<file path="config.mk">
export PLATFORM = asap7
export DESIGN_NAME = seq_scan_ctrl_flat
export DESIGN_NICKNAME = d
export VERILOG_FILES = /design/src/rtl/seq_scan_ctrl_if.sv /design/src/rtl/seq_scan_ctrl.sv /design/src/flat_wrapper.sv
export SDC_FILE = /design/constraint.sdc
export NUM_CORES = 1
export LEC_CHECK = 0
export BUFFER_PORTS_ARGS = -buffer_cell BUFx3_ASAP7_75t_R
export CORE_MARGIN = 1.5
export CORE_UTILIZATION = 52
export CORNER = TC
export CTS_CLUSTER_DIAMETER = 10
export DETAILED_ROUTE_END_ITERATION = 12
export HOLD_SLACK_MARGIN = 5.0
export PLACE_DENSITY = 0.84
export SYNTH_ARGS = -nofsm -noshare
export SYNTH_HDL_FRONTEND = slang
export SYNTH_SLANG_ARGS = --single-unit
</file>
<file path="constraint.sdc">
# times in ps, capacitances in fF
create_clock -name clk -period 310 [get_ports clk]
set_input_delay 15.5 -clock clk [delete_from_list [all_inputs] [get_ports clk]]
set_output_delay 15.5 -clock clk [all_outputs]
set_load 5 [all_outputs]
</file>
<file path="src/rtl/seq_scan_ctrl_if.sv">
// Bundle of host/stream signals for the serial pattern-scan controller.
//   slave  : controller side (takes config/control/stream, drives status)
//   master : host/stream side
//   cfg_*        config offer/accept plus pattern, target and overlap mode
//   start/abort  run control pulses
//   bit_valid/bit_in  valid-qualified serial stream
//   match/match_cnt/busy/done  registered status back to the host
interface seq_scan_ctrl_if #(
    parameter int PAT_W = 5,
    parameter int CNT_W = 8
);
    logic             cfg_valid;
    logic             cfg_ready;
    logic [PAT_W-1:0] cfg_pattern;
    logic [CNT_W-1:0] cfg_target;
    logic             cfg_overlap;
    logic             start;
    logic             abort;
    logic             bit_valid;
    logic             bit_in;
    logic             match;
    logic [CNT_W-1:0] match_cnt;
    logic             busy;
    logic             done;

    modport slave (
        input  cfg_valid, cfg_pattern, cfg_target, cfg_overlap,
        input  start, abort, bit_valid, bit_in,
        output cfg_ready, match, match_cnt, busy, done
    );

    modport master (
        output cfg_valid, cfg_pattern, cfg_target, cfg_overlap,
        output start, abort, bit_valid, bit_in,
        input  cfg_ready, match, match_cnt, busy, done
    );
endinterface

</file>
<file path="src/rtl/seq_scan_ctrl.sv">
// Run controller for serial bit-pattern detection.
// Holds a programmable pattern (MSB = first bit received), scans a valid-qualified
// serial stream while in SCAN, and counts matches in overlapping or non-overlapping
// mode. A non-zero target ends the run in DONE when the count reaches it.
// Ports:
//   clk  clock, all logic on posedge
//   rst  synchronous active-high reset (clears configuration too)
//   bus  seq_scan_ctrl_if.slave: config handshake, start/abort, stream, status
module seq_scan_ctrl #(
    parameter int PAT_W = 5,
    parameter int CNT_W = 8
) (
    input  logic                 clk,
    input  logic                 rst,
    seq_scan_ctrl_if.slave       bus
);
    localparam int FW = $clog2(PAT_W + 1);
    localparam logic [FW-1:0] FILL_FULL = FW'(PAT_W);

    localparam logic [1:0] S_IDLE = 2'd0;
    localparam logic [1:0] S_SCAN = 2'd1;
    localparam logic [1:0] S_DONE = 2'd2;

    logic [1:0]       state_q, state_d;
    logic             configured_q, configured_d;
    logic [PAT_W-1:0] pattern_q, pattern_d;
    logic [CNT_W-1:0] target_q, target_d;
    logic             overlap_q, overlap_d;
    logic [PAT_W-1:0] window_q, window_d;
    logic [FW-1:0]    fill_q, fill_d;
    logic             match_q, match_d;
    logic [CNT_W-1:0] match_cnt_q, match_cnt_d;
    logic             busy_q, busy_d;
    logic             done_q, done_d;
    logic             cfg_ready_q, cfg_ready_d;

    logic             cfg_xfer;
    logic [PAT_W-1:0] win_sh;
    logic [FW-1:0]    fill_inc;
    logic [CNT_W-1:0] cnt_inc;

    // cfg_ready is only ever high in IDLE/DONE, so a transfer implies one of those.
    assign cfg_xfer = bus.cfg_valid && cfg_ready_q;
    assign win_sh   = {window_q[PAT_W-2:0], bus.bit_in};
    assign fill_inc = (fill_q == FILL_FULL) ? fill_q : fill_q + 1'b1;
    assign cnt_inc  = (&match_cnt_q) ? match_cnt_q : match_cnt_q + 1'b1;

    always_comb begin
        state_d      = state_q;
        configured_d = configured_q;
        pattern_d    = pattern_q;
        target_d     = target_q;
        overlap_d    = overlap_q;
        window_d     = window_q;
        fill_d       = fill_q;
        match_d      = 1'b0;
        match_cnt_d  = match_cnt_q;

        if (cfg_xfer) begin
            configured_d = 1'b1;
            pattern_d    = bus.cfg_pattern;
            target_d     = bus.cfg_target;
            overlap_d    = bus.cfg_overlap;
        end

        case (state_q)
            S_IDLE: begin
                // A same-cycle config offer wins; the start is dropped.
                if (!cfg_xfer && bus.start && configured_q) begin
                    state_d     = S_SCAN;
                    window_d    = '0;
                    fill_d      = '0;
                    match_cnt_d = '0;
                end
            end
            S_SCAN: begin
                if (bus.abort) begin
                    state_d = S_IDLE;
                end else if (bus.bit_valid) begin
                    window_d = win_sh;
                    fill_d   = fill_inc;
                    if (fill_inc == FILL_FULL && win_sh == pattern_q) begin
                        match_d     = 1'b1;
                        match_cnt_d = cnt_inc;
                        // Non-overlap: the next match must be built from fresh bits.
                        if (!overlap_q) fill_d = '0;
                        if (target_q != '0 && cnt_inc == target_q) state_d = S_DONE;
                    end
                end
            end
            S_DONE: begin
                if (cfg_xfer) begin
                    state_d = S_IDLE;
                end else if (bus.start && !bus.cfg_valid) begin
                    state_d     = S_SCAN;
                    window_d    = '0;
                    fill_d      = '0;
                    match_cnt_d = '0;
                end
            end
            default: state_d = S_IDLE;
        endcase

        busy_d      = (state_d == S_SCAN);
        done_d      = (state_d == S_DONE);
        cfg_ready_d = (state_d != S_SCAN);
    end

    always_ff @(posedge clk) begin
        if (rst) begin
            state_q      <= S_IDLE;
            configured_q <= 1'b0;
            pattern_q    <= '0;
            target_q     <= '0;
            overlap_q    <= 1'b0;
            window_q     <= '0;
            fill_q       <= '0;
            match_q      <= 1'b0;
            match_cnt_q  <= '0;
            busy_q       <= 1'b0;
            done_q       <= 1'b0;
            cfg_ready_q  <= 1'b1;
        end else begin
            state_q      <= state_d;
            configured_q <= configured_d;
            pattern_q    <= pattern_d;
            target_q     <= target_d;
            overlap_q    <= overlap_d;
            window_q     <= window_d;
            fill_q       <= fill_d;
            match_q      <= match_d;
            match_cnt_q  <= match_cnt_d;
            busy_q       <= busy_d;
            done_q       <= done_d;
            cfg_ready_q  <= cfg_ready_d;
        end
    end

    assign bus.match     = match_q;
    assign bus.match_cnt = match_cnt_q;
    assign bus.busy      = busy_q;
    assign bus.done      = done_q;
    assign bus.cfg_ready = cfg_ready_q;
endmodule

</file>
<file path="src/flat_wrapper.sv">
// flat-port wrapper written by rule: the top's interface ports become plain ports
module seq_scan_ctrl_flat 
#(
    parameter int PAT_W = 5,
    parameter int CNT_W = 8
)
  (clk, rst, bus_cfg_valid, bus_cfg_pattern, bus_cfg_target, bus_cfg_overlap, bus_start, bus_abort, bus_bit_valid, bus_bit_in, bus_cfg_ready, bus_match, bus_match_cnt, bus_busy, bus_done);
  seq_scan_ctrl_if #(.PAT_W(PAT_W), .CNT_W(CNT_W)) bus_i ();
  input  logic clk;
  input  logic rst;
  input wire logic [$bits(bus_i.cfg_valid)-1:0] bus_cfg_valid;
  input wire logic [$bits(bus_i.cfg_pattern)-1:0] bus_cfg_pattern;
  input wire logic [$bits(bus_i.cfg_target)-1:0] bus_cfg_target;
  input wire logic [$bits(bus_i.cfg_overlap)-1:0] bus_cfg_overlap;
  input wire logic [$bits(bus_i.start)-1:0] bus_start;
  input wire logic [$bits(bus_i.abort)-1:0] bus_abort;
  input wire logic [$bits(bus_i.bit_valid)-1:0] bus_bit_valid;
  input wire logic [$bits(bus_i.bit_in)-1:0] bus_bit_in;
  output wire logic [$bits(bus_i.cfg_ready)-1:0] bus_cfg_ready;
  output wire logic [$bits(bus_i.match)-1:0] bus_match;
  output wire logic [$bits(bus_i.match_cnt)-1:0] bus_match_cnt;
  output wire logic [$bits(bus_i.busy)-1:0] bus_busy;
  output wire logic [$bits(bus_i.done)-1:0] bus_done;
  assign bus_i.cfg_valid = bus_cfg_valid;
  assign bus_i.cfg_pattern = bus_cfg_pattern;
  assign bus_i.cfg_target = bus_cfg_target;
  assign bus_i.cfg_overlap = bus_cfg_overlap;
  assign bus_i.start = bus_start;
  assign bus_i.abort = bus_abort;
  assign bus_i.bit_valid = bus_bit_valid;
  assign bus_i.bit_in = bus_bit_in;
  assign bus_cfg_ready = bus_i.cfg_ready;
  assign bus_match = bus_i.match;
  assign bus_match_cnt = bus_i.match_cnt;
  assign bus_busy = bus_i.busy;
  assign bus_done = bus_i.done;
  seq_scan_ctrl #(.PAT_W(PAT_W), .CNT_W(CNT_W)) u_core (.clk(clk), .rst(rst), .bus(bus_i));
endmodule
</file>
==> results of run 1 <==
-- cell usage after synthesis (2+ instances only) --
master	count
DFFHQNx1	34
INVx1	24
OA211x2	20
NAND2x1	17
OR3x1	14
AO21x1	12
AOI21x1	11
XNOR2x2	9
AND2x2	8
NOR2x1	7
OA21x2	7
OAI21x1	7
OR2x2	7
AND3x1	6
AND4x1	6
BUFx2	6
OR4x1	4
AND5x1	3
BUFx6f	3
OR5x1	3
AO22x1	2
-- logic make-up (layout without fill, tap and decap cells) --
kind of cell | after synthesis | in the layout | synth area share (%)
flip-flops | 34 | 34 | 34.66
AND/OR/NAND/NOR | 76 | 76 | 24.46
AO/OA/AOI/OAI | 67 | 67 | 27.01
buffers and inverters | 36 | 113 | 7.645
XOR/XNOR | 11 | 11 | 6.218
-- flip-flops by register name (all words and copies together) (netlist names) --
signal / count
u_core.bus.match_cnt: 8
u_core.target_q: 8
u_core.pattern_q: 5
u_core.window_q: 4
u_core.fill_q: 3
u_core.state_q: 2
u_core.bus.cfg_ready: 1
u_core.bus.match: 1
u_core.configured_q: 1
u_core.overlap_q: 1
-- through the flow --
step           utilization (%)  cells  worst slack [ps]
6_report                 68.45    355             11.01
5_1_grt                  68.45    355             2.341
4_1_cts                  68.45    355             11.24
3_5_place_dp             61.42    313             18.84
3_3_place_gp             61.42    313             18.49
2_1_floorplan                -    224             12.25
-- area by class of cell --
type	count	area (um^2)	area share, %
Sequential cell	34	9.914	26.86
Multi-Input combinational cell	154	16.50	44.71
Timing Repair Buffer	80	6.503	17.61
Clock inverter	1	0.07290	0.1975
Clock buffer	7	1.239	3.357
Tap cell	54	1.575	4.265
Inverter	25	1.108	3.002
-- where the power goes --
part           total [uW]  internal, uW  switching (uW)
Clock                 132          81.5            50.5
Combinational        45.0          26.1            18.9
Sequential            139           134            5.09
Total                 317           242            74.5
-- worst max-delay path: cells and delay by family, from the launching register on --
kind	cells	cell delay [ps]
and+or+nand+nor	3	136
DFF	1	62
AOI/OAI and AO/OA	3	60
buffers and inverters	1	29
-- metal layers --
layer	up-vias	routed length (um)	GRT usage, %
M5	0	25	2.585
M4	25	53	2.351
M2	1240	240	15.74
M1	945	-	-
M6	0	0	0
M3	122	278	13.36
M7	-	0	0
-- final timing paths --
path                                             start                          endpoint  slack, ps  depth (start not counted)
hold / removal                               bus_start      u_core.state_q[0]$_SDFF_PP0_         10                          4
setup reg to reg  u_core.bus.match_cnt[1]$_SDFFE_PP0P_      u_core.state_q[1]$_SDFF_PP0_         11                          7
hold reg to reg       u_core.configured_q$_SDFFE_PP0P_  u_core.configured_q$_SDFFE_PP0P_         53                          1
setup / recovery  u_core.bus.match_cnt[1]$_SDFFE_PP0P_      u_core.state_q[1]$_SDFF_PP0_         11                          7
==> flow_metrics.tcl, run 1 <==
set metrics [dict create \
    insertedDiodeCount 0 \
    placementRows 27 \
    coreArea_um2 53.93 \
    syn_nets 245 \
    finalSetupTns_ps 0 \
    track_usage_pct 6.987 \
    drt_iter0_markers 28 \
    ys_seq_elements 34 \
    start_kind "flop" \
    cts_hold_buf 34 \
    drt_first_pass_iters 2 \
    grt_max_degree 27 \
    crit_chain "BUFx3 -> OR5x1 -> OR3x1 -> AOI21x1 -> OA21x2 -> AND5x1 -> AO21x2" \
    insertion_delay_ps 55 \
    worstSetupPathType "flop to flop" \
    clkSinkCount 34 \
    hold_violations 0 \
    post-cts-setup-buffers 0 \
    critPathMaxFanout 6 \
    synth_area_um2 28.61 \
    cts_tree "built" \
    setup_viol 0 \
    port-buffer-count 32 \
    gr-total-overflow 0 \
    ir_worst_vdd_mv 2.975 \
    outcome "finished, final reports clean" \
    crit_slowest_cell "DFFHQNx1" \
    cts_buffers 5 \
    finalCriticalPeriod_ps 299.0 \
    vias_per_cell 6.569 \
    postPlaceCellArea_um2 33.13 \
    drc 0 \
    ctsHtreeMaxLevel 2 \
    via_count 2332 \
    place.gp.congestion 0.5077 \
    cts-resized-gates 0 \
    yosysSeqAreaShare_pct 34.66 \
    die_y_um 10.42 \
    rsz0062_at_grt "false" \
    min_path_type "input pin to flop" \
    die_area_um2 108.5 \
    max-slew-margin-rel_pct 77.39 \
    grt_pass1_vias 2219 \
    fin_crit_sh_pct 96.45 \
    final_common_cell "BUFx3" \
    syn_to_final_growth_pct 29.05 \
    synthFlopType "DFFHQNx1" \
    report.final.slew_viol_count 0 \
    die-width_um 10.42 \
    worstPathRequired_ps 354 \
    mostFrequentLayoutCells "BUFx3, BUFx2, DFFHQNx1" \
    maxCapViolCount 0 \
    hpwl_um 424.6 \
    route.antenna.remaining_nets 0 \
    cpPeakStageDelay_ps 62 \
    end_kind "flop" \
    yosysWarnings 1 \
    async_flop_share_pct 0 \
    avgSynthCellArea_um2 0.1277 \
    timing.hold.ws_ps 10.37 \
    routed_wl_um 597 \
    synth_area_leaders "DFFHQNx1, OA211x2, NAND2x1, XNOR2x2, AOI21x1" \
    power_density_mw_per_mm2 8574 \
    syn_inst 224 \
    routedWlPerCell_um 1.682 \
    start_util_pct 53.04 \
    total_power_uw 316.5 \
    arrival_ps 343 \
    max_freq_ghz 3.345 \
    ios 33 \
    fillers 266 \
    synth_top_area_share_pct 34.66 \
    clockBufferDepth 2 \
    worstMarginPinSlew_ps 72.36 \
    p_leak_uw 0.03583 \
    cts_root_buffer "BUFx2" \
    fin_skew_ps 5.087 \
    synth_top_area_cell "DFFHQNx1" \
    grt_pass1_wl_um 998 \
    post_synth_num_cell_types 35 \
    finalNetCount 321 \
    drive_gt1_share_pct 48.50 \
    cts.clk_slew.worst_paths_ps 38 \
    design_area_um2 36.92 \
]
(Power assumes the default switching activity.)
==> run 2: changes to the inputs <==
--- a/config.mk
+++ b/config.mk
@@ -12,7 +12,7 @@
 export CTS_CLUSTER_DIAMETER = 10
 export DETAILED_ROUTE_END_ITERATION = 12
 export HOLD_SLACK_MARGIN = 5.0
-export PLACE_DENSITY = 0.84
+export PLACE_DENSITY = 0.81
 export SYNTH_ARGS = -nofsm -noshare
 export SYNTH_HDL_FRONTEND = slang
 export SYNTH_SLANG_ARGS = --single-unit
==> run 2 against run 1 <==
Compared with the run above:
- sequential share of layout area rose by 0.54 points
- maximum frequency fell by 1.0%
- setup slack got worse by 3.1 ps
- sequential cell count did not move
- global-route usage fell by 0.41 points
- core utilization fell by 1.4 points
- die area did not move
- clock skew fell by 0.90 ps
==> flow_metrics.tcl, run 2 (same netlist as run 1, synthesis figures left out) <==
set metrics [dict create \
    crit_slowest_cell "DFFHQNx1" \
    report.final.slew_viol_count 0 \
    finalSetupTns_ps 0 \
    final_common_cell "BUFx3" \
    grt_max_degree 27 \
    gr-total-overflow 0 \
    crit_chain "OR4x1 -> OA21x2 -> XNOR2x2 -> OA21x2 -> AND5x1 -> AO21x2" \
    fin_skew_ps 4.187 \
    port-buffer-count 32 \
    final_cells 353 \
    cts.clk_slew.worst_paths_ps 32 \
    dp.cells 311 \
    ios 33 \
    drc 0 \
    outcome "finished, final reports clean" \
    routedWlPerCell_um 1.635 \
    postPlaceCellArea_um2 32.95 \
    routed_wl_um 577 \
    setup_viol 0 \
    syn_to_final_growth_pct 26.50 \
    track_usage_pct 6.575 \
    via_count 2404 \
    utilization_pct 67.10 \
    cts_buffers 5 \
    critPathMaxFanout 7 \
    cts-resized-gates 0 \
    insertion_delay_ps 52 \
    multi_input_area_um2 16.50 \
    placementRows 27 \
    maxCapViolCount 0 \
    ctsHtreeMaxLevel 2 \
    worstSetupPathType "flop to flop" \
    post-cts-setup-buffers 0 \
    fin_crit_sh_pct 97.43 \
    critPathTopFamily "simple AND/OR/NAND/NOR gates" \
    max-slew-margin-rel_pct 77.54 \
    route.antenna.remaining_nets 0 \
    p_leak_uw 0.03442 \
    cts_hold_buf 31 \
    die-width_um 10.42 \
    ir_worst_vdd_mv 1.848 \
    arrival_ps 343 \
    path_common_cell "OA21x2" \
    mostFrequentLayoutCells "BUFx3, BUFx2, DFFHQNx1" \
    vias_per_cell 6.810 \
    total_power_uw 267.9 \
    insertedDiodeCount 0 \
    drt_iter0_markers 47 \
    drive_gt1_share_pct 48.16 \
    grt_pass1_wl_um 953 \
    start_kind "flop" \
    min_path_type "input pin to flop" \
    drt_first_pass_iters 3 \
    design_area_um2 36.19 \
    end_kind "flop" \
    finalNetCount 319 \
    worstPathRequired_ps 351 \
    grt_pass1_vias 2142 \
    cp.buffers_inverters 0 \
    start_util_pct 53.04 \
    clockBufferDepth 2 \
    die_area_um2 108.5 \
    worstMarginPinSlew_ps 71.89 \
    regArea_um2 9.914 \
    die_y_um 10.42 \
    hold_violations 0 \
    max_freq_ghz 3.311 \
    hpwl_um 420.8 \
    finalCriticalPeriod_ps 302.0 \
    cts_tree "built" \
    fillers 291 \
    place.gp.congestion 0.5235 \
    power_density_mw_per_mm2 7404 \
    clkSinkCount 34 \
    rsz0062_at_grt "false" \
    coreArea_um2 53.93 \
    cpPeakStageDelay_ps 76 \
    cts_root_buffer "BUFx2" \
]
-- run 2: cell types whose count changed in the layout (fill, tap and decap cells not counted) --
cell	before	now
INVx3	1	0
BUFx10	0	1
BUFx4f	0	1
BUFx24	2	0
BUFx2	39	40
BUFx3	46	44
-- run 2: per-stage QoR --
| stage | worst slack (ps) | hold WS, ps |
|---|---|---|
| after floorplan | 12.25 | 34.90 |
| after global placement | 17.06 | 43.15 |
| after detailed placement | 13.49 | 43.55 |
| after CTS | 11.23 | 5.056 |
| after global routing | 2.578 | 10.52 |
| final | 7.956 | 12.73 |
-- run 2: worst register-to-register path: stages, from the launching register on --
cell	delay, ps
DFFHQNx1	76
OR4x1	67
OA21x2	35
XNOR2x2	28
OA21x2	22
AND5x1	41
AO21x2	22
-- run 2: layout make-up --
cell class                 instances  share of cell area, %
clock buffer                       8                  2.095
inverter                          25                  3.062
sequential                        34                  27.40
timing repair buffer              78                  17.49
multi-input combinational        154                  45.61
tap                               54                  4.351
-- run 2: power breakdown --
group          internal [uW]  total (uW)  switching, uW
Clock                   38.8        83.4           44.6
Combinational           26.1        44.9           18.8
Sequential               134         140           5.11
Total                    199         268           68.5
-- run 2: final timing paths --
check | start | to | slack [ps] | depth (start not counted)
worst min register to register | u_core.configured_q$_SDFFE_PP0P_ | u_core.configured_q$_SDFFE_PP0P_ | 53 | 1
worst max register to register | u_core.bus.match_cnt[4]$_SDFFE_PP0P_ | u_core.state_q[1]$_SDFF_PP0_ | 8 | 6
worst min-delay path | bus_bit_in | u_core.window_q[0]$_SDFFE_PP0P_ | 13 | 4
worst max-delay path | u_core.bus.match_cnt[4]$_SDFFE_PP0P_ | u_core.state_q[1]$_SDFF_PP0_ | 8 | 6
-- run 2: routing by layer --
| layer | vias to the layer above | track usage [%] | share of wire [%] | wire (um) |
|---|---|---|---|---|
| M1 | 942 | - | - | - |
| M3 | 161 | 12.57 | 45 | 260 |
| M5 | 0 | 2.242 | 3.3 | 19 |
| M2 | 1285 | 14.85 | 40 | 232 |
| M7 | - | 0 | 0 | 0 |
| M4 | 16 | 2.351 | 11 | 65 |
| M6 | 0 | 0 | 0 | 0 |
==> run 3: changes to the inputs <==
--- a/config.mk
+++ b/config.mk
@@ -5,12 +5,15 @@
 export SDC_FILE = /design/constraint.sdc
 export NUM_CORES = 1
 export LEC_CHECK = 0
-export BUFFER_PORTS_ARGS = -buffer_cell BUFx3_ASAP7_75t_R
+export BUFFER_PORTS_ARGS = -buffer_cell BUFx4_ASAP7_75t_R
+export CELL_PAD_IN_SITES_DETAIL_PLACEMENT = 1
+export CELL_PAD_IN_SITES_GLOBAL_PLACEMENT = 1
 export CORE_MARGIN = 1.5
-export CORE_UTILIZATION = 52
+export CORE_UTILIZATION = 41
 export CORNER = TC
 export CTS_CLUSTER_DIAMETER = 10
 export DETAILED_ROUTE_END_ITERATION = 12
+export GPL_ROUTABILITY_DRIVEN = 0
 export HOLD_SLACK_MARGIN = 5.0
 export PLACE_DENSITY = 0.81
 export SYNTH_ARGS = -nofsm -noshare
==> run 3 against run 2 <==
Compared with the run above:
- die area up 19%
- sequential power about the same
- count of clock-buffer cells in the layout down 1
- critical path type unchanged
- critical endpoint unchanged
- non-clock buffer count down 13
- highest routed layer unchanged
- global-route usage down 0.086 points
- final area up 0.81%
- register-to-register slack about the same
==> flow_metrics.tcl, run 3 (same netlist as run 1, synthesis figures left out) <==
set metrics [dict create \
    drive_gt1_share_pct 45.80 \
    port-buffer-count 32 \
    die-width_um 11.35 \
    max_freq_ghz 3.319 \
    utilization_pct 54.16 \
    finalCriticalPeriod_ps 301.3 \
    p_leak_uw 0.03566 \
    track_usage_pct 6.489 \
    postPlaceCellArea_um2 33.85 \
    critPathMaxFanout 7 \
    total_power_uw 313.8 \
    drt_first_pass_iters 4 \
    cts.clk_slew.worst_paths_ps 37 \
    power_density_mw_per_mm2 8602 \
    min_path_type "input pin to flop" \
    drt-m2-wl_um 265 \
    route.antenna.remaining_nets 0 \
    multi_input_area_um2 16.50 \
    ios 33 \
    fin_crit_sh_pct 97.19 \
    gr-total-overflow 0 \
    syn_to_final_growth_pct 27.52 \
    max-slew-margin-rel_pct 66.41 \
    drt_iter0_markers 87 \
    final_cells 346 \
    report.final.slew_viol_count 0 \
    cts_hold_buf 17 \
    worstSetupPathType "flop to flop" \
    grt_pass1_vias 2198 \
    worstPathRequired_ps 353 \
    routed_wl_um 642 \
    regArea_um2 9.914 \
    finalNetCount 306 \
    mostFrequentLayoutCells "DFFHQNx1, BUFx4, INVx1" \
    maxCapViolCount 0 \
    dp.cells 320 \
    hold_violations 0 \
    end_kind "flop" \
    fillers 491 \
    coreArea_um2 67.36 \
    fin_skew_ps 5.589 \
    insertedDiodeCount 0 \
    start_util_pct 42.47 \
    routedWlPerCell_um 1.855 \
    cts_root_buffer "BUFx2" \
    drc 0 \
    hpwl_um 492.5 \
    start_kind "flop" \
    grt_max_degree 27 \
    ir_worst_vdd_mv 2.033 \
    die_area_um2 128.9 \
    arrival_ps 344 \
    clkSinkCount 34 \
    cts_tree "built" \
    finalSetupTns_ps 0 \
    cts_buffers 5 \
    insertion_delay_ps 55 \
    design_area_um2 36.48 \
    cts-resized-gates 0 \
    wl_m4_um 60 \
    ctsHtreeMaxLevel 2 \
    post-cts-setup-buffers 0 \
    setup_viol 0 \
    final_common_cell "DFFHQNx1" \
    grt_pass1_wl_um 1049 \
    outcome "finished, final reports clean" \
    rsz0062_at_grt "false" \
    placementRows 30 \
    clockBufferDepth 2 \
    via_count 2243 \
    m3WireLength_um 290 \
    die_y_um 11.35 \
    worstMarginPinSlew_ps 107.5 \
    vias_per_cell 6.483 \
]
-- run 3: report_power, final --
group,switching (uW),internal (uW)
Combinational,18.3,24.7
Sequential,5.15,134
Clock,49.8,81.5
-- run 3: worst paths after layout --
kind / startpoint / end / slack, ps / depth (start not counted)
setup / recovery: u_core.bus.match_cnt[3]$_SDFFE_PP0P_ / u_core.state_q[1]$_SDFF_PP0_ / 9 / 7
hold / removal: bus_bit_valid / u_core.bus.match$_SDFF_PP0_ / 8 / 4
setup reg to reg: u_core.bus.match_cnt[3]$_SDFFE_PP0P_ / u_core.state_q[1]$_SDFF_PP0_ / 9 / 7
hold reg to reg: u_core.configured_q$_SDFFE_PP0P_ / u_core.configured_q$_SDFFE_PP0P_ / 52 / 1
-- run 3: critical path, stage by stage (launching register included) --
cell and delay [ps]:
DFFHQNx1 61, BUFx3 30, OR5x1 54, OR3x1 42, AOI21x1 14, OA21x2 25, AND5x1 41, AO21x2 22
-- run 3: final cells by class --
class / instances / share of cell area [%]
tap: 60 / 4.796
clock inverter: 1 / 0.1998
clock buffer: 7 / 3.397
multi-input combinational: 154 / 45.24
inverter: 25 / 3.038
timing repair buffer: 65 / 16.15
sequential: 34 / 27.18
-- run 3: routing by layer --
| layer | share of wire [%] | GRT usage, % | vias up |
|---|---|---|---|
| M1 | - | - | 915 |
| M3 | 45 | 12.34 | 122 |
| M6 | 0 | 0 | 0 |
| M7 | 0 | 0 | - |
| M4 | 9.3 | 2.413 | 24 |
| M5 | 3.9 | 2.526 | 0 |
| M2 | 41 | 14.46 | 1182 |
-- run 3: stage by stage --
step | hold WS, ps | worst slack, ps
final | 7.640 | 8.706
after floorplan | 34.90 | 12.25
after CTS | 6.341 | 9.909
after global placement | 48.08 | 14.34
after global routing | 5.577 | 2.686
after detailed placement | 48.33 | 10.72
